Note: the PDK is modified. The flow below ran on ASAP7 with modified .lib files, in which the cells' delays, pin capacitances and power were randomly rescaled. The results are therefore not those of the original ASAP7. The other PDK files (.lef, .gds, wire RC) are unchanged.

<file path="config.mk">
export PLATFORM = asap7
export DESIGN_NAME = dbg_resp_tx
export DESIGN_NICKNAME = d
export VERILOG_FILES = /design/src/rtl/dbg_pkg.sv /design/src/rtl/dbg_resp_tx.sv
export SDC_FILE = /design/constraint.sdc
export NUM_CORES = 1
export LEC_CHECK = 0
export BUFFER_PORTS_ARGS = -buffer_cell BUFx4_ASAP7_75t_R
export CORE_MARGIN = 1.2
export CORE_UTILIZATION = 55
export CORNER = WC
export CTS_BUF_LIST = BUFx2_ASAP7_75t_R
export CTS_CLUSTER_SIZE = 8
export DETAILED_ROUTE_END_ITERATION = 10
export HOLD_SLACK_MARGIN = 8.0
export PLACE_DENSITY = 0.8
export SLEW_MARGIN = 5
export SYNTH_ARGS = -nofsm -noshare
export SYNTH_HDL_FRONTEND = slang
export SYNTH_SLANG_ARGS = --single-unit
export WC_NLDM_LIB_FILES = /design/modified/asap7sc7p5t_AO_RVT_SS_nldm_211120.lib /design/modified/asap7sc7p5t_INVBUF_RVT_SS_nldm_220122.lib /design/modified/asap7sc7p5t_OA_RVT_SS_nldm_211120.lib /design/modified/asap7sc7p5t_SIMPLE_RVT_SS_nldm_211120.lib /design/modified/asap7sc7p5t_SEQ_RVT_SS_nldm_220123.lib
</file>
<file path="constraint.sdc">
# times in ps, capacitances in fF
create_clock -name clk -period 690 [get_ports clk]
set_input_delay 69 -clock clk [delete_from_list [all_inputs] [get_ports clk]]
set_output_delay 69 -clock clk [all_outputs]
set_load 10 [all_outputs]
</file>
<file path="src/rtl/dbg_pkg.sv">
// Shared types and constants for the bus debug master: FSM states, frame opcodes,
// response codes and the assembled command payload.
package dbg_pkg;

  localparam int unsigned BYTE_W = 8;
  localparam int unsigned WORD_W = 32;
  localparam int unsigned CNT_W  = 3;

  typedef enum logic [2:0] {
    ST_IDLE,
    ST_ADDR,
    ST_DATA,
    ST_REQ,
    ST_ACCESS,
    ST_RESP
  } state_e;

  localparam logic [BYTE_W-1:0] OP_WRITE = 8'h57;
  localparam logic [BYTE_W-1:0] OP_READ  = 8'h52;
  localparam logic [BYTE_W-1:0] RSP_ACK  = 8'h4B;
  localparam logic [BYTE_W-1:0] RSP_ERR  = 8'h45;

  typedef struct packed {
    logic [WORD_W-1:0] addr;
    logic [WORD_W-1:0] wdata;
    logic              is_write;
  } cmd_t;

endpackage

</file>
<file path="src/rtl/dbg_resp_tx.sv">
// Response serializer: loads up to 4 bytes (MSB first) and streams them out on a
// valid/ready byte interface, flagging the final handshake to the parent FSM.
module dbg_resp_tx
  import dbg_pkg::*;
(
  input  logic              clk,
  input  logic              rst,
  input  logic              load_i,
  input  logic [WORD_W-1:0] data_i,
  input  logic [CNT_W-1:0]  count_i,
  input  logic              tx_ready_i,
  output logic [BYTE_W-1:0] tx_data_o,
  output logic              tx_valid_o,
  output logic              done_c
);

  logic [WORD_W-1:0] shift_q;
  logic [CNT_W-1:0]  left_q;
  logic              valid_q;
  logic              fire_c;

  assign fire_c = valid_q && tx_ready_i;
  assign done_c = fire_c && (left_q == CNT_W'(1));

  // tx_data is the top byte of the shift register, so it cannot move while stalled.
  always_ff @(posedge clk or negedge rst) begin
    if (!rst) begin
      shift_q <= '0;
      left_q  <= '0;
      valid_q <= 1'b0;
    end else if (load_i) begin
      shift_q <= data_i;
      left_q  <= count_i;
      valid_q <= (count_i != '0);
    end else if (fire_c) begin
      shift_q <= {shift_q[WORD_W-BYTE_W-1:0], BYTE_W'(0)};
      left_q  <= left_q - CNT_W'(1);
      valid_q <= (left_q != CNT_W'(1));
    end
  end

  assign tx_data_o  = shift_q[WORD_W-1 -: BYTE_W];
  assign tx_valid_o = valid_q;

endmodule

</file>
<file path="asap7_excerpts/config.mk">
# Some lines of asap7/config.mk
# A value set with ?= is a default, which the design's own settings replace.
export DONT_USE_CELLS          = *x1p*_ASAP7* *xp*_ASAP7*
export DONT_USE_CELLS          += SDF* ICG*
export IO_PLACER_H             ?= M4
export IO_PLACER_V             ?= M5
export PLACE_DENSITY ?= 0.60
export MIN_ROUTING_LAYER       ?= M2
export MIN_CLK_ROUTING_LAYER   ?= M4
export MAX_ROUTING_LAYER       ?= M7
</file>
<file path="asap7_excerpts/tech.lef">
# Some lines of asap7/lef/asap7_tech_1x_201209.lef
LAYER M1
  TYPE ROUTING ;
  DIRECTION VERTICAL ;
  PITCH 0.036 ;
  WIDTH 0.018 ;
END M1
LAYER M2
  TYPE ROUTING ;
  DIRECTION HORIZONTAL ;
  WIDTH 0.018 ;
  PITCH 0.045 0.036 ;
END M2
LAYER M3
  TYPE ROUTING ;
  DIRECTION VERTICAL ;
  PITCH 0.036 ;
  WIDTH 0.018 ;
END M3
LAYER M4
  TYPE ROUTING ;
  DIRECTION HORIZONTAL ;
  PITCH 0.048 ;
  WIDTH 0.024 ;
END M4
LAYER M5
  TYPE ROUTING ;
  DIRECTION VERTICAL ;
  PITCH 0.048 ;
  WIDTH 0.024 ;
END M5
LAYER M6
  TYPE ROUTING ;
  DIRECTION HORIZONTAL ;
  PITCH 0.064 ;
  WIDTH 0.032 ;
END M6
LAYER M7
  TYPE ROUTING ;
  DIRECTION VERTICAL ;
  PITCH 0.064 ;
  WIDTH 0.032 ;
  TYPE ROUTING ;
  DIRECTION VERTICAL ;
END M7
# Some lines of asap7/lef/asap7sc7p5t_28_R_1x_220121a.lef
SITE asap7sc7p5t
  CLASS CORE ;
  SIZE 0.054 BY 0.270 ;
END asap7sc7p5t
</file>
<file path="asap7_excerpts/setRC.tcl">
# Some lines of asap7/setRC.tcl
# kohm/um and fF/um, for estimates until the routed wires are extracted.
set_layer_rc -layer M2 -resistance 4.62311E-02 -capacitance 1.84542E-01
set_layer_rc -layer M3 -resistance 3.63251E-02 -capacitance 1.53955E-01
set_layer_rc -layer M4 -resistance 2.03083E-02 -capacitance 1.89434E-01
set_layer_rc -layer M5 -resistance 1.93005E-02 -capacitance 1.71593E-01
set_layer_rc -layer M6 -resistance 1.18619E-02 -capacitance 1.76146E-01
set_layer_rc -layer M7 -resistance 1.25311E-02 -capacitance 1.47030E-01
set_wire_rc -signal -resistance 3.23151E-02 -capacitance 1.73323E-01
set_wire_rc -clock -resistance 5.13971E-02 -capacitance 1.44549E-01
</file>
<file path="asap7_excerpts/modified/cells.lib">
/* modified .lib: these are not the original PDK's values */
/* Excerpt of the modified library that the flow read. It holds, for a selection of cell families,
   the type with the most instances after synthesis of the first run. It also covers part of the
   worst setup path after synthesis of the first run. Some of that path's arcs have their delay
   table, with only the index points near the path's slews and loads. The other tables are samples,
   cut to their first index points. Units and nominal conditions, the same in each file, are given
   once. Everything else is left out. */
/* /design/modified/asap7sc7p5t_AO_RVT_SS_nldm_211120.lib (modified) */
library (asap7sc7p5t_AO_RVT_SS_nldm_211120) {
  delay_model : table_lookup;
  capacitive_load_unit (1,ff);
  leakage_power_unit : "1pW";
  time_unit : "1ps";
  voltage_unit : "1V";
  input_threshold_pct_fall : 50;
  input_threshold_pct_rise : 50;
  nom_voltage : 0.63;
  output_threshold_pct_fall : 50;
  output_threshold_pct_rise : 50;
  slew_lower_threshold_pct_fall : 10;
  slew_lower_threshold_pct_rise : 10;
  slew_upper_threshold_pct_fall : 90;
  slew_upper_threshold_pct_rise : 90;
  lu_table_template (delay_template_7x7_x1) {
    variable_1 : input_net_transition;
    variable_2 : total_output_net_capacitance;
  }
  power_lut_template (power_template_7x7_x1) {
    variable_1 : input_transition_time;
    variable_2 : total_output_net_capacitance;
  }
  cell (AO21x1_ASAP7_75t_R) {
    area : 0.08748;
    leakage_power () {
      value : 1053.08;
    }
    pin (Y) {
      direction : output;
      function : "(A1 * A2) + (B)";
      timing () {
        related_pin : "A1";
        timing_sense : positive_unate;
        timing_type : combinational;
        cell_rise (delay_template_7x7_x1) {
          index_1 ("5, 10");
          index_2 ("0.72, 1.44, 2.88");
          values ( \
            "39.0033, 47.303, 62.5942", \
            "40.9993, 49.3038, 64.5928" \
          );
        }
      }
      internal_power () {
        related_pin : "B";
        when : "(!A1 * !A2)";
        rise_power (power_template_7x7_x1) {
          index_1 ("5, 10");
          index_2 ("0.72, 1.44");
          values ( \
            "0.0619255, 0.063957", \
            "0.0601318, 0.0622418" \
          );
        }
      }
    }
    pin (A1) {
      direction : input;
      capacitance : 0.41675;
    }
    pin (A2) {
      direction : input;
      capacitance : 0.427884;
    }
    pin (B) {
      direction : input;
      capacitance : 0.428604;
    }
  }
}
/* /design/modified/asap7sc7p5t_INVBUF_RVT_SS_nldm_220122.lib (modified) */
library (asap7sc7p5t_INVBUF_RVT_SS_nldm_211120) {
  lu_table_template (delay_template_7x7_x1) {
    variable_1 : input_net_transition;
    variable_2 : total_output_net_capacitance;
  }
  cell (BUFx12f_ASAP7_75t_R) {
    area : 0.26244;
    pin (Y) {
      direction : output;
      function : "A";
      timing () {
        related_pin : "A";
        timing_sense : positive_unate;
        timing_type : combinational;
        cell_rise (delay_template_7x7_x1) {
          index_1 ("20, 40, 80");
          index_2 ("5.76, 11.52, 23.04");
          values ( \
            "42.0689, 48.2907, 59.3576", \
            "52.3905, 58.6699, 69.6671", \
            "66.9597, 73.426, 84.7445" \
          );
        }
      }
    }
    pin (A) {
      direction : input;
      capacitance : 1.78415;
    }
  }
  cell (BUFx2_ASAP7_75t_R) {
    area : 0.0729;
    leakage_power () {
      value : 1527.58;
    }
    pin (Y) {
      direction : output;
      function : "A";
    }
    pin (A) {
      direction : input;
      capacitance : 0.41533;
    }
  }
  cell (INVx1_ASAP7_75t_R) {
    area : 0.04374;
    leakage_power () {
      value : 332.364;
    }
    pin (Y) {
      direction : output;
      function : "!A";
    }
    pin (A) {
      direction : input;
      capacitance : 0.515102;
    }
  }
  cell (INVx3_ASAP7_75t_R) {
    area : 0.0729;
    pin (Y) {
      direction : output;
      function : "!A";
      timing () {
        related_pin : "A";
        timing_sense : negative_unate;
        timing_type : combinational;
        cell_rise (delay_template_7x7_x1) {
          index_1 ("20, 40, 80");
          index_2 ("1.44, 2.88, 5.76");
          values ( \
            "19.9911, 26.0681, 35.7895", \
            "26.3451, 34.791, 47.5062", \
            "34.3531, 46.0804, 64.0396" \
          );
        }
      }
    }
    pin (A) {
      direction : input;
      capacitance : 1.46153;
    }
  }
}
/* /design/modified/asap7sc7p5t_OA_RVT_SS_nldm_211120.lib (modified) */
library (asap7sc7p5t_OA_RVT_SS_nldm_211120) {
  lu_table_template (delay_template_7x7_x1) {
    variable_1 : input_net_transition;
    variable_2 : total_output_net_capacitance;
  }
  cell (OA211x2_ASAP7_75t_R) {
    area : 0.11664;
    leakage_power () {
      value : 1548.86;
    }
    pin (Y) {
      direction : output;
      function : "(A1 * B * C) + (A2 * B * C)";
      timing () {
        related_pin : "A1";
        timing_sense : positive_unate;
        timing_type : combinational;
        cell_rise (delay_template_7x7_x1) {
          index_1 ("5, 10");
          index_2 ("1.44, 2.88, 5.76");
          values ( \
            "54.8592, 64.3197, 80.1559", \
            "56.871, 66.3084, 82.1637" \
          );
        }
      }
    }
    pin (A1) {
      direction : input;
      capacitance : 0.37559;
    }
    pin (A2) {
      direction : input;
      capacitance : 0.399564;
    }
    pin (B) {
      direction : input;
      capacitance : 0.302902;
    }
    pin (C) {
      direction : input;
      capacitance : 0.311379;
    }
  }
}
/* /design/modified/asap7sc7p5t_SIMPLE_RVT_SS_nldm_211120.lib (modified) */
library (asap7sc7p5t_SIMPLE_RVT_SS_nldm_211120) {
  lu_table_template (delay_template_7x7_x1) {
    variable_1 : input_net_transition;
    variable_2 : total_output_net_capacitance;
  }
  power_lut_template (power_template_7x7_x1) {
    variable_1 : input_transition_time;
    variable_2 : total_output_net_capacitance;
  }
  cell (AND2x2_ASAP7_75t_R) {
    area : 0.08748;
    leakage_power () {
      value : 1219.57;
    }
    pin (Y) {
      direction : output;
      function : "(A * B)";
    }
    pin (A) {
      direction : input;
      capacitance : 0.402746;
    }
    pin (B) {
      direction : input;
      capacitance : 0.441349;
    }
  }
  cell (AND5x1_ASAP7_75t_R) {
    area : 0.11664;
    pin (Y) {
      direction : output;
      function : "(A * B * C * D * E)";
      timing () {
        related_pin : "A";
        timing_sense : positive_unate;
        timing_type : combinational;
        cell_rise (delay_template_7x7_x1) {
          index_1 ("20, 40, 80");
          index_2 ("5.76, 11.52");
          values ( \
            "122.448, 175.374", \
            "130.158, 183.072", \
            "144.273, 197.2" \
          );
        }
      }
    }
    pin (A) {
      direction : input;
      capacitance : 0.432922;
    }
    pin (B) {
      direction : input;
      capacitance : 0.389777;
    }
    pin (C) {
      direction : input;
      capacitance : 0.388586;
    }
    pin (D) {
      direction : input;
      capacitance : 0.388327;
    }
    pin (E) {
      direction : input;
      capacitance : 0.422545;
    }
  }
  cell (NAND2x1_ASAP7_75t_R) {
    area : 0.08748;
    leakage_power () {
      value : 591.542;
    }
    pin (Y) {
      direction : output;
      function : "(!A) + (!B)";
      timing () {
        related_pin : "A";
        timing_sense : negative_unate;
        timing_type : combinational;
        cell_rise (delay_template_7x7_x1) {
          index_1 ("5, 10");
          index_2 ("0.72, 1.44");
          values ( \
            "18.5683, 24.4561", \
            "20.6079, 26.5462" \
          );
        }
      }
    }
    pin (A) {
      direction : input;
      capacitance : 1.12838;
    }
    pin (B) {
      direction : input;
      capacitance : 1.12782;
    }
  }
  cell (OR3x1_ASAP7_75t_R) {
    area : 0.08748;
    leakage_power () {
      value : 672.974;
    }
    pin (Y) {
      direction : output;
      function : "(A) + (B) + (C)";
      timing () {
        related_pin : "A";
        timing_sense : positive_unate;
        timing_type : combinational;
        cell_rise (delay_template_7x7_x1) {
          index_1 ("5, 10, 20");
          index_2 ("0.72, 1.44");
          values ( \
            "34.8439, 43.6711", \
            "38.0028, 46.8734", \
            "44.3023, 53.1259" \
          );
        }
      }
      internal_power () {
        related_pin : "C";
        rise_power (power_template_7x7_x1) {
          index_1 ("5, 10");
          index_2 ("0.72, 1.44");
          values ( \
            "0.0614234, 0.0636266", \
            "0.0601957, 0.0623995" \
          );
        }
      }
    }
    pin (A) {
      direction : input;
      capacitance : 0.450327;
    }
    pin (B) {
      direction : input;
      capacitance : 0.41894;
    }
    pin (C) {
      direction : input;
      capacitance : 0.419368;
    }
  }
  cell (TIEHIx1_ASAP7_75t_R) {
    area : 0.04374;
    leakage_power () {
      value : 0.744823;
    }
    pin (H) {
      direction : output;
      function : "1";
    }
  }
}
/* /design/modified/asap7sc7p5t_SEQ_RVT_SS_nldm_220123.lib (modified) */
library (asap7sc7p5t_SEQ_RVT_SS_nldm_220123) {
  lu_table_template (delay_template_7x7) {
    variable_1 : input_net_transition;
    variable_2 : total_output_net_capacitance;
  }
  power_lut_template (passive_power_template_7x1) {
    variable_1 : input_transition_time;
  }
  cell (DFFASRHQNx1_ASAP7_75t_R) {
    area : 0.37908;
    leakage_power () {
      value : 1601.76;
    }
    pin (QN) {
      direction : output;
      function : "IQN";
      timing () {
        related_pin : "CLK";
        timing_sense : non_unate;
        timing_type : rising_edge;
        cell_fall (delay_template_7x7) {
          index_1 ("5, 10");
          index_2 ("0.72, 1.44");
          values ( \
            "98.8247, 110.329", \
            "101.078, 112.608" \
          );
        }
      }
    }
    pin (CLK) {
      direction : input;
      capacitance : 0.399263;
      internal_power () {
        when : "(!D * !RESETN * !SETN * !QN)";
        rise_power (passive_power_template_7x1) {
          index_1 ("5, 10");
          values ( \
            "0.199532, 0.198054" \
          );
        }
      }
    }
    pin (D) {
      direction : input;
      capacitance : 0.485586;
    }
    pin (RESETN) {
      direction : input;
      capacitance : 0.647703;
    }
    pin (SETN) {
      direction : input;
      capacitance : 0.944297;
    }
    ff (IQN,IQNN) {
      clear : "!SETN";
      clocked_on : "CLK";
      next_state : "!D";
      preset : "!RESETN";
    }
  }
}
</file>
# results with the modified .lib
Word level (Yosys, flattened, before mapping)
Index checks and enable logic that the tools add are counted.
{"block": "word_totals", "output_inout_bits": 10, "wordCells": 16, "reg_bits": 36}
{"block": "classes", "n_eq_ne": 2, "muxes": 6, "n_reduce_logical": 4, "addsub": 1}
{"operator": "$mux 32", "n": 2}
{"operator": "$mux 3", "n": 2}
{"operator": "$eq 3x1->1 const B", "n": 1}
{"operator": "$ne 3x1->1 const B", "n": 1}
{"operator": "$reduce_bool 3->1", "n": 1}
{"operator": "$sub 3x1->3 const B", "n": 1}
{"operator": "$logic_and 1x1->1", "n": 2}
{"operator": "$mux 1", "n": 2}
{"operator": "$reduce_bool 2->1", "n": 1}

Logic depth before layout (Yosys ltp)
Gate-level depths: netlist of the first run.
{"block": "logic_depth", "depth_word": 3, "depth_mapped": 6, "depth_no_buf": 3}

Worst setup path before layout of the first run
OpenSTA, ideal clock, no wires.
{"block": "synth_path", "path_kind": "flip-flop to output port", "from": "reg valid_q (netlist: tx_valid_o)", "to": "out done_c", "setup_slack_ps": 160.7, "stages_incl_launch_ff": 6, "arrival_ps": 460.3, "t_required_ps": 621.0, "cell_sequence": "DFFASRHQNx1 BUFx6f INVx3 BUFx12f BUFx12f AND5x1"}
{"block": "synth_via", "elab_chain_len": 2}
{"element": "start: declaration", "line": "dbg_resp_tx.sv:19", "rtl": "logic valid_q;"}
{"element": "start signal: assignment", "line": "dbg_resp_tx.sv:34", "rtl": "valid_q <= (count_i != '0);"}
{"element": "start signal: assignment", "line": "dbg_resp_tx.sv:38", "rtl": "valid_q <= (left_q != CNT_W'(1));"}
{"element": "$logic_and 1x1->1", "line": "dbg_resp_tx.sv:22", "rtl": "assign fire_c = valid_q && tx_ready_i;"}
{"element": "$logic_and 1x1->1", "line": "dbg_resp_tx.sv:23", "rtl": "assign done_c = fire_c && (left_q == CNT_W'(1));"}
{"element": "end: declaration", "line": "dbg_resp_tx.sv:14", "rtl": "output logic done_c"}
No other way between the ends.

Final worst setup path of the first run
Same ends and word-level chain as after synthesis.

Use of the excerpt's cells after synthesis of the first run
{"lib_cell": "DFFASRHQNx1", "n": 36, "area_um2": 13.647}
{"lib_cell": "AO21x1", "n": 33, "area_um2": 2.887}
{"lib_cell": "INVx1", "n": 33, "area_um2": 1.443}
{"lib_cell": "OR3x1", "n": 26, "area_um2": 2.274}
{"lib_cell": "AND2x2", "n": 25, "area_um2": 2.187}
{"lib_cell": "BUFx2", "n": 24, "area_um2": 1.750}
{"lib_cell": "OA211x2", "n": 8, "area_um2": 0.933}
{"lib_cell": "NAND2x1", "n": 4, "area_um2": 0.350}
{"lib_cell": "BUFx12f", "n": 3, "area_um2": 0.787}
{"lib_cell": "AND5x1", "n": 1, "area_um2": 0.117}
{"lib_cell": "INVx3", "n": 1, "area_um2": 0.073}
{"lib_cell": "TIEHIx1", "n": 1, "area_um2": 0.044}
{"lib_cell": "other types (11)", "n": 46, "area_um2": 8.106}
{"lib_cell": "all cells", "n": 241, "area_um2": 34.598}

Slew, load and delay along the worst setup path after synthesis of the first run
OpenSTA, ideal clock, no wires.
{"block": "synth_launch", "path_kind": "flip-flop to output port", "launch_clock_arrival_ps": 0.0}
{"lib_cell": "DFFASRHQNx1", "pins": "CLK -> QN", "edges": "rise -> fall", "in_slew_ps": 0.0, "fanout": 1, "load_fF": 0.92, "arc_delay_ps": 99.7}
{"lib_cell": "BUFx6f", "pins": "A -> Y", "edges": "fall -> fall", "in_slew_ps": 46.4, "fanout": 10, "load_fF": 6.33, "arc_delay_ps": 65.7}
{"lib_cell": "INVx3", "pins": "A -> Y", "edges": "fall -> rise", "in_slew_ps": 30.0, "fanout": 2, "load_fF": 2.20, "arc_delay_ps": 27.0}
{"lib_cell": "BUFx12f", "pins": "A -> Y", "edges": "rise -> rise", "in_slew_ps": 30.7, "fanout": 10, "load_fF": 5.69, "arc_delay_ps": 47.5}
{"lib_cell": "BUFx12f", "pins": "A -> Y", "edges": "rise -> rise", "in_slew_ps": 22.9, "fanout": 10, "load_fF": 13.77, "arc_delay_ps": 52.0}
{"lib_cell": "AND5x1", "pins": "A -> Y", "edges": "rise -> rise", "in_slew_ps": 38.1, "fanout": 1, "load_fF": 10.00, "arc_delay_ps": 168.4}
{"block": "synth_path_end", "arrival_ps": 460.3, "t_required_ps": 621.0, "setup_slack_ps": 160.7}

# results with the modified .lib
==> impl_summary.txt, run 1 <==
----------------------------------------------------
[Status]
  Run status ... complete, no violations

[Clock tree]
  Total number of H-tree levels ... 2
  Source-to-sink clock delay at the later pin of the worst-skew pair ... 126 ps
  Buffer depth of the longest clock path ... 2
  Clock-pin slew on the worst setup and hold paths ... 79 ps
  Buffer cell driving the clock tree root ... BUFx2_ASAP7_75t_R
  Clock tree from TritonCTS ... done
  Post-CTS setup-driven buffer insertion count ... 0
  Number of clock sinks ... 36
  Number of buffers created by CTS ... 5

[Detailed routing]
  DR WL/cell ... between 1.5 and 2 um
  Number of routed nets with antenna violations ... 0
  Detailed-route vias per instance ... 6.40
  M3 routed WL ... about 280 um
  DR vias ... between 2000 and 2500
  M4 routed wirelength ... ~59 um
  First-pass iteration count of the detailed router ... 3
  WL M2 ... approximately 230 um
  Final wirelength ... 592 um
  Count of unresolved DRC violations after routing ... 0
  Initial drt markers ... roughly 50

[Hold path]
  Worst hold-check path type ... in2async

[Final layout]
  Relative area change from synthesis to final layout ... 17.2%
  Final Net Count ... ~340
  Fillers ... 312
  Design Area, Final ... just over 40 um2
  Share of cells above drive strength 1 ... 0.426
  Final design utilization ... 0.680
  Antenna Diode Count ... 0

[Worst setup path]
  Critical path launch point type ... register
  Worst endpoint data arrival time ... around 580 ps
  Biggest cell delay along the critical path ... approximately 150 ps
  Slowest CP cell ... DFFASRHQNx1_ASAP7_75t_R
  Cell depth of the worst flop-to-flop path ... 3
  Data required time of the worst path ... 621 ps
  Critical Setup Path Class ... reg2out
  Crit. End Element ... primary output
  Reg-to-reg critical path startpoint ... tx_valid_o
  Critical Path, Cell by Cell ... INVx3, AND5x1, BUFx4
  Crit path launch ... tx_valid_o
  Highest net fanout along the worst path ... 29

[STA]
  Final Critical Period ... ~650 ps
  Aggregate negative setup slack ... 0 ps
  Slew Limit Headroom ... 0.216
  RSZ-0062 raised after global routing ... no
  Total count of hold-check failures in the final report ... 0
  Final worst path period share ... 0.937
  Total count of max-transition violations in the final report ... 0
  Transition time of the tightest slew-check pin ... roughly 250 ps
  Peak Freq ... 1550 MHz
  Maximum clock skew at final layout ... around 12 ps
  Count of final setup violators ... 0
  Worst Hold Slack ... roughly 11 ps

[Pwr]
  Post-layout power ... between 0.1 and 0.15 mW
  Leak Pwr ... approximately 220 nW
  Worst supply voltage drop on vdd ... ~0.00075 V
  PwrDens ... around 2500 nW/um2

[Floorplan]
  Initial core utilization ... 0.580
  Core Area ... 59.6 um2
  Total die area ... roughly 110 um2
  Overall die width ... slightly above 10 um
  Vert. Die Dim ... between 10 and 15 um
  Row count ... 28
  Number of top-level pins ... 49

[GRT]
  Via count of the first global-routing pass ... 2236
  Maximum number of pins on one net before global-route repair ... 39
  First-pass GRT wire length ... a little over 1000 um
  GRT Util Overall ... 0.0713
  Leftover overflow at the end of global routing ... 0

[Synthesis]
  Async SR Flop Fraction ... 1.00
  Area of the mapped netlist ... between 30 and 40 um2
  Predominant post-synthesis flop cell ... DFFASRHQNx1_ASAP7_75t_R
  Number of different library cells in the post-synthesis netlist ... 23
  Synth Register Bits ... 36
  Average size of a mapped cell ... 0.144 um2
  Post-synthesis instance total ... 241
  Synth warn ... 1
  Part of the Yosys area used for sequential elements ... 0.394

[Placed design]
  Final estimated routing congestion in global placement ... 0.540
  Port-buffer cells ... 48
  Post-placement cell area ... just under 40 um2
  DP HPWL ... around 410 um

[Job]
  Max-cap violations ... 0

----------------------------------------------------
cell usage after synthesis, types with 3 or more instances:
cell                     count  area share
OR3x1_ASAP7_75t_R           26       0.066
AO31x2_ASAP7_75t_R          25        0.17
INVx1_ASAP7_75t_R           33       0.042
DFFASRHQNx1_ASAP7_75t_R     36        0.39
BUFx12f_ASAP7_75t_R          3       0.023
AND2x2_ASAP7_75t_R          25       0.063
NAND2x1_ASAP7_75t_R          4       0.010
AO21x1_ASAP7_75t_R          33       0.083
BUFx3_ASAP7_75t_R            8       0.020
BUFx2_ASAP7_75t_R           24       0.051
OA211x2_ASAP7_75t_R          8       0.027
through the flow:
stage	instances	setup WS [ps]
floorplan	276	161
global placement	345	127
detailed placement	345	123
CTS	361	40.1
global route	361	14.0
finish	361	43.8
cell type report:
class                           count  area, um2  share of cell area
Multi-Input combinational cell    131       15.8               0.389
Sequential cell                    36       13.6               0.337
Timing Repair Buffer               59       5.79               0.143
Inverter                           36       1.65              0.0406
Tap cell                           56       1.63              0.0403
Tie cell                           36       1.57              0.0388
Clock buffer                        5      0.365             0.00899
Clock inverter                      2      0.117             0.00288
worst paths after layout:
kind / endpoint / slack (ps)
hold reg to reg: left_q[2] / 180
setup / recovery: done_c / 44
max in group asynchronous: shift_q[17] / 618
setup reg to reg: left_q[1] / 199
hold / removal: shift_q[7] / 11
min in group clk: shift_q[10] / 23
sequential cells by signal, indices dropped and copies added, names as in the netlist:
| name | flops |
|---|---|
| left_q | 3 |
| tx_valid_o | 1 |
| shift_q | 32 |
routing by layer:
layer,global-route usage,up-vias,part of all wire
M7,0,-,0
M6,0,0,0
M5,0.0281,0,0.051
M4,0.0223,30,0.10
M3,0.136,158,0.46
M2,0.162,1236,0.38
M1,-,885,-
worst max-delay path: cells and delay by family (launching register included):
kind	cells	cell delay, ps
buffers and inverters	2	191
flip-flops	1	145
AND/OR/NAND/NOR	1	113
placed cells by master, fill, tap and decap left out, types with 3 or more instances in the layout:
master,Yosys,layout
BUFx2_ASAP7_75t_R,24,14
AO21x1_ASAP7_75t_R,33,33
AO31x2_ASAP7_75t_R,25,25
AND2x2_ASAP7_75t_R,25,25
INVx1_ASAP7_75t_R,33,33
OR3x1_ASAP7_75t_R,26,26
DFFASRHQNx1_ASAP7_75t_R,36,36
BUFx4_ASAP7_75t_R,0,48
TIEHIx1_ASAP7_75t_R,1,36
NAND2x1_ASAP7_75t_R,4,4
INVx2_ASAP7_75t_R,2,3
OA211x2_ASAP7_75t_R,8,8
repair_timing:
item | in CTS | in global routing
endpoints found under the setup margin | 0 | 0
hold buffers | 9 | 0
hold endpoints to repair | 44 | 0
resized for setup | 0 | 0
where the power goes:
group / internal, mW / total [mW] / switching, mW / leakage [nW]
Sequential: 0.0421 / 0.0441 / 0.00199 / 34.6
Combinational: 0.0158 / 0.0360 / 0.0201 / 182
Clock: 0.00537 / 0.0201 / 0.0147 / 4.48
Total: 0.0632 / 0.100 / 0.0367 / 221
cell families (layout without fill, tap and decap cells):
kind of cell    after synthesis  after routing  share of synthesized area
compound gates               69             69                      0.296
buf+inv                      73            102                      0.148
flops                        36             36                      0.394
other cells                   1             36                    0.00126
simple gates                 62             62                      0.160
(Power assumes the default switching activity.)
==> inputs of run 2 (changes only) <==
--- a/config.mk
+++ b/config.mk
@@ -12,6 +12,7 @@
 export CTS_BUF_LIST = BUFx2_ASAP7_75t_R
 export CTS_CLUSTER_SIZE = 8
 export DETAILED_ROUTE_END_ITERATION = 10
+export GPL_TIMING_DRIVEN = 0
 export HOLD_SLACK_MARGIN = 8.0
 export PLACE_DENSITY = 0.8
 export SLEW_MARGIN = 5
# results with the modified .lib
==> impl_summary.txt, run 2 (same netlist as run 1, synthesis figures left out) <==
----------------------------------------------------
[Detailed routing]
  DR vias ... approximately 2400
  Detailed-route vias per instance ... around 6.1
  M3 routed WL ... 308 um
  DR WL/cell ... 1.66 um
  DR top layer ... M5
  Count of unresolved DRC violations after routing ... 0
  First-pass iteration count of the detailed router ... 3
  WL M2 ... between 200 and 300 um
  M4 routed wirelength ... 66 um
  Number of routed nets with antenna violations ... 0
  Final wirelength ... ~650 um
  Initial drt markers ... 28

[Floorplan]
  Overall die width ... about 10 um
  Total die area ... 107 um2
  Row count ... 28
  Initial core utilization ... 0.580
  Core Area ... between 50 and 60 um2
  Vert. Die Dim ... 10.3 um
  Number of top-level pins ... 49

[Worst setup path]
  Critical path launch point type ... register
  Number of buffers and inverters on the critical path ... 5
  Crit. End Element ... primary output
  Highest net fanout along the worst path ... 10
  Top cell family by delay on the critical path ... buffers and inverters
  Slowest CP cell ... DFFASRHQNx1_ASAP7_75t_R
  Biggest cell delay along the critical path ... roughly 130 ps
  Critical Setup Path Class ... reg2out
  Worst endpoint data arrival time ... roughly 580 ps
  Critical Path, Cell by Cell ... BUFx6f, INVx3, BUFx12f, BUFx12f, AND5x1, BUFx6f
  Data required time of the worst path ... around 620 ps

[Final layout]
  Most frequent cells in the layout ... BUFx4_ASAP7_75t_R (47), DFFASRHQNx1_ASAP7_75t_R (36), TIEHIx1_ASAP7_75t_R (36), INVx1_ASAP7_75t_R (33), AO21x1_ASAP7_75t_R (33)
  Non-filler instance count after layout ... 390
  Register with the highest flop count ... shift_q
  Share of cells above drive strength 1 ... 0.476
  Relative area change from synthesis to final layout ... 25.6%
  Flip-flop count of the largest register, all copies and words added ... 32
  Most common cell after layout, fill and taps aside ... BUFx4_ASAP7_75t_R
  Antenna Diode Count ... 0
  Final Net Count ... around 370

[STA]
  Total count of hold-check failures in the final report ... 0
  Aggregate negative setup slack ... 0 ps
  Final Critical Period ... approximately 650 ps
  Final worst path period share ... 0.944
  RSZ-0062 raised after global routing ... no
  Maximum clock skew at final layout ... around 14 ps
  Transition time of the tightest slew-check pin ... 190 ps
  Slew Limit Headroom ... 0.407
  Total count of max-transition violations in the final report ... 0
  Peak Freq ... roughly 1500 MHz
  Least setup slack across all paths after layout ... 38.5 ps
  Count of final setup violators ... 0

[Hold path]
  Worst hold-check path type ... in2async

[Placed design]
  Port-buffer cells ... 48
  Placed Cells ... between 300 and 400
  Final estimated routing congestion in global placement ... 0.552
  Post-place setup slack ... 159 ps
  DP HPWL ... about 490 um

[Pwr]
  Power spent charging and discharging nets ... between 0.03 and 0.04 mW
  Register share of total power ... 0.418
  Worst supply voltage drop on vdd ... between 0.0006 and 0.0007 V
  Net switching fraction of the power ... 0.356
  Comb power frac ... 0.395
  PwrDens ... between 2000 and 2500 nW/um2
  Clock power frac ... 0.188
  Leak Pwr ... between 200 and 300 nW
  Internal cell power ... approximately 0.067 mW

[Status]
  Run status ... complete, no violations

[Clock tree]
  Source-to-sink clock delay at the later pin of the worst-skew pair ... between 100 and 150 ps
  Number of buffers created by CTS ... 5
  Buffer depth of the longest clock path ... 2
  Total number of H-tree levels ... 2
  Buffer cell driving the clock tree root ... BUFx2_ASAP7_75t_R
  Clock-pin slew on the worst setup and hold paths ... 76 ps
  Clock tree from TritonCTS ... done
  Number of clock sinks ... 36

[GRT]
  GRT Util Overall ... 0.0767
  Via count of the first global-routing pass ... 2245
  First-pass GRT wire length ... between 1000 and 1500 um
  Leftover overflow at the end of global routing ... 0
  Maximum number of pins on one net before global-route repair ... 37

[Job]
  Max-cap violations ... 0

----------------------------------------------------
[run 2: changes by cell type in the layout (fill, tap and decap cells not counted), sizes merged]
cell	change
BUF	+30
INV	-1
[run 2: cell type report]
| cell class | instances | area [um2] |
|---|---|---|
| inverter | 36 | 1.63 |
| clock buffer | 6 | 0.437 |
| timing repair buffer | 51 | 5.19 |
| tap | 56 | 1.63 |
| multi-input combinational | 131 | 15.8 |
| sequential | 36 | 13.6 |
| tie | 36 | 1.57 |
| clock inverter | 1 | 0.0583 |
| fill | 301 | 16.2 |
| buffer | 37 | 3.50 |
[run 2: worst paths after layout]
check | from | to | slack, ps | depth (start not counted)
worst max-delay path | tx_valid_o | done_c | 38 | 6
worst min-delay path | rst | shift_q[25] | 15 | 2
worst max register to register | tx_valid_o | shift_q[11] | 208 | 5
worst min register to register | left_q[2] | tx_valid_o | 171 | 2
max in group asynchronous | rst | left_q[2] | 614 | 2
min in group clk | data_i[10] | shift_q[10] | 26 | 3
[run 2: routing by layer]
layer	global-route usage	vias to the layer above
M1	-	943
M2	0.172	1252
M3	0.150	153
M4	0.0294	26
M5	0.0220	0
M6	0	0
M7	0	-
[run 2: metrics by stage]
stage / util / hold WS (ps) / cell area [um2] / total power, mW
CTS: 0.726 / 13.2 / 43.2 / 0.105
finish: 0.729 / 15.2 / 43.4 / 0.105
floorplan: - / 34.3 / 36.1 / 0.0760
global placement: 0.716 / 129 / 42.7 / 0.0853
global route: 0.729 / 9.24 / 43.4 / 0.109
detailed placement: 0.716 / 129 / 42.7 / 0.0857
[run 2: repair_timing]
| action | in CTS | in global routing |
|---|---|---|
| cloned | 0 | 0 |
| endpoints found under the hold margin | 36 | 0 |
| setup buffers | 0 | 2 |
| gates resized for setup | 1 | 1 |
| hold buffers | 1 | 0 |
| setup endpoints to repair | 1 | 1 |
[run 2: power groups by stage]
stage / clock, mW / combinational (mW) / sequential (mW)
2_1_floorplan: 0 / 0.0313 / 0.0446
3_3_place_gp: 0 / 0.0406 / 0.0448
3_5_place_dp: 0 / 0.0408 / 0.0449
4_1_cts: 0.0202 / 0.0411 / 0.0438
5_1_grt: 0.0219 / 0.0434 / 0.0440
6_report: 0.0196 / 0.0413 / 0.0437
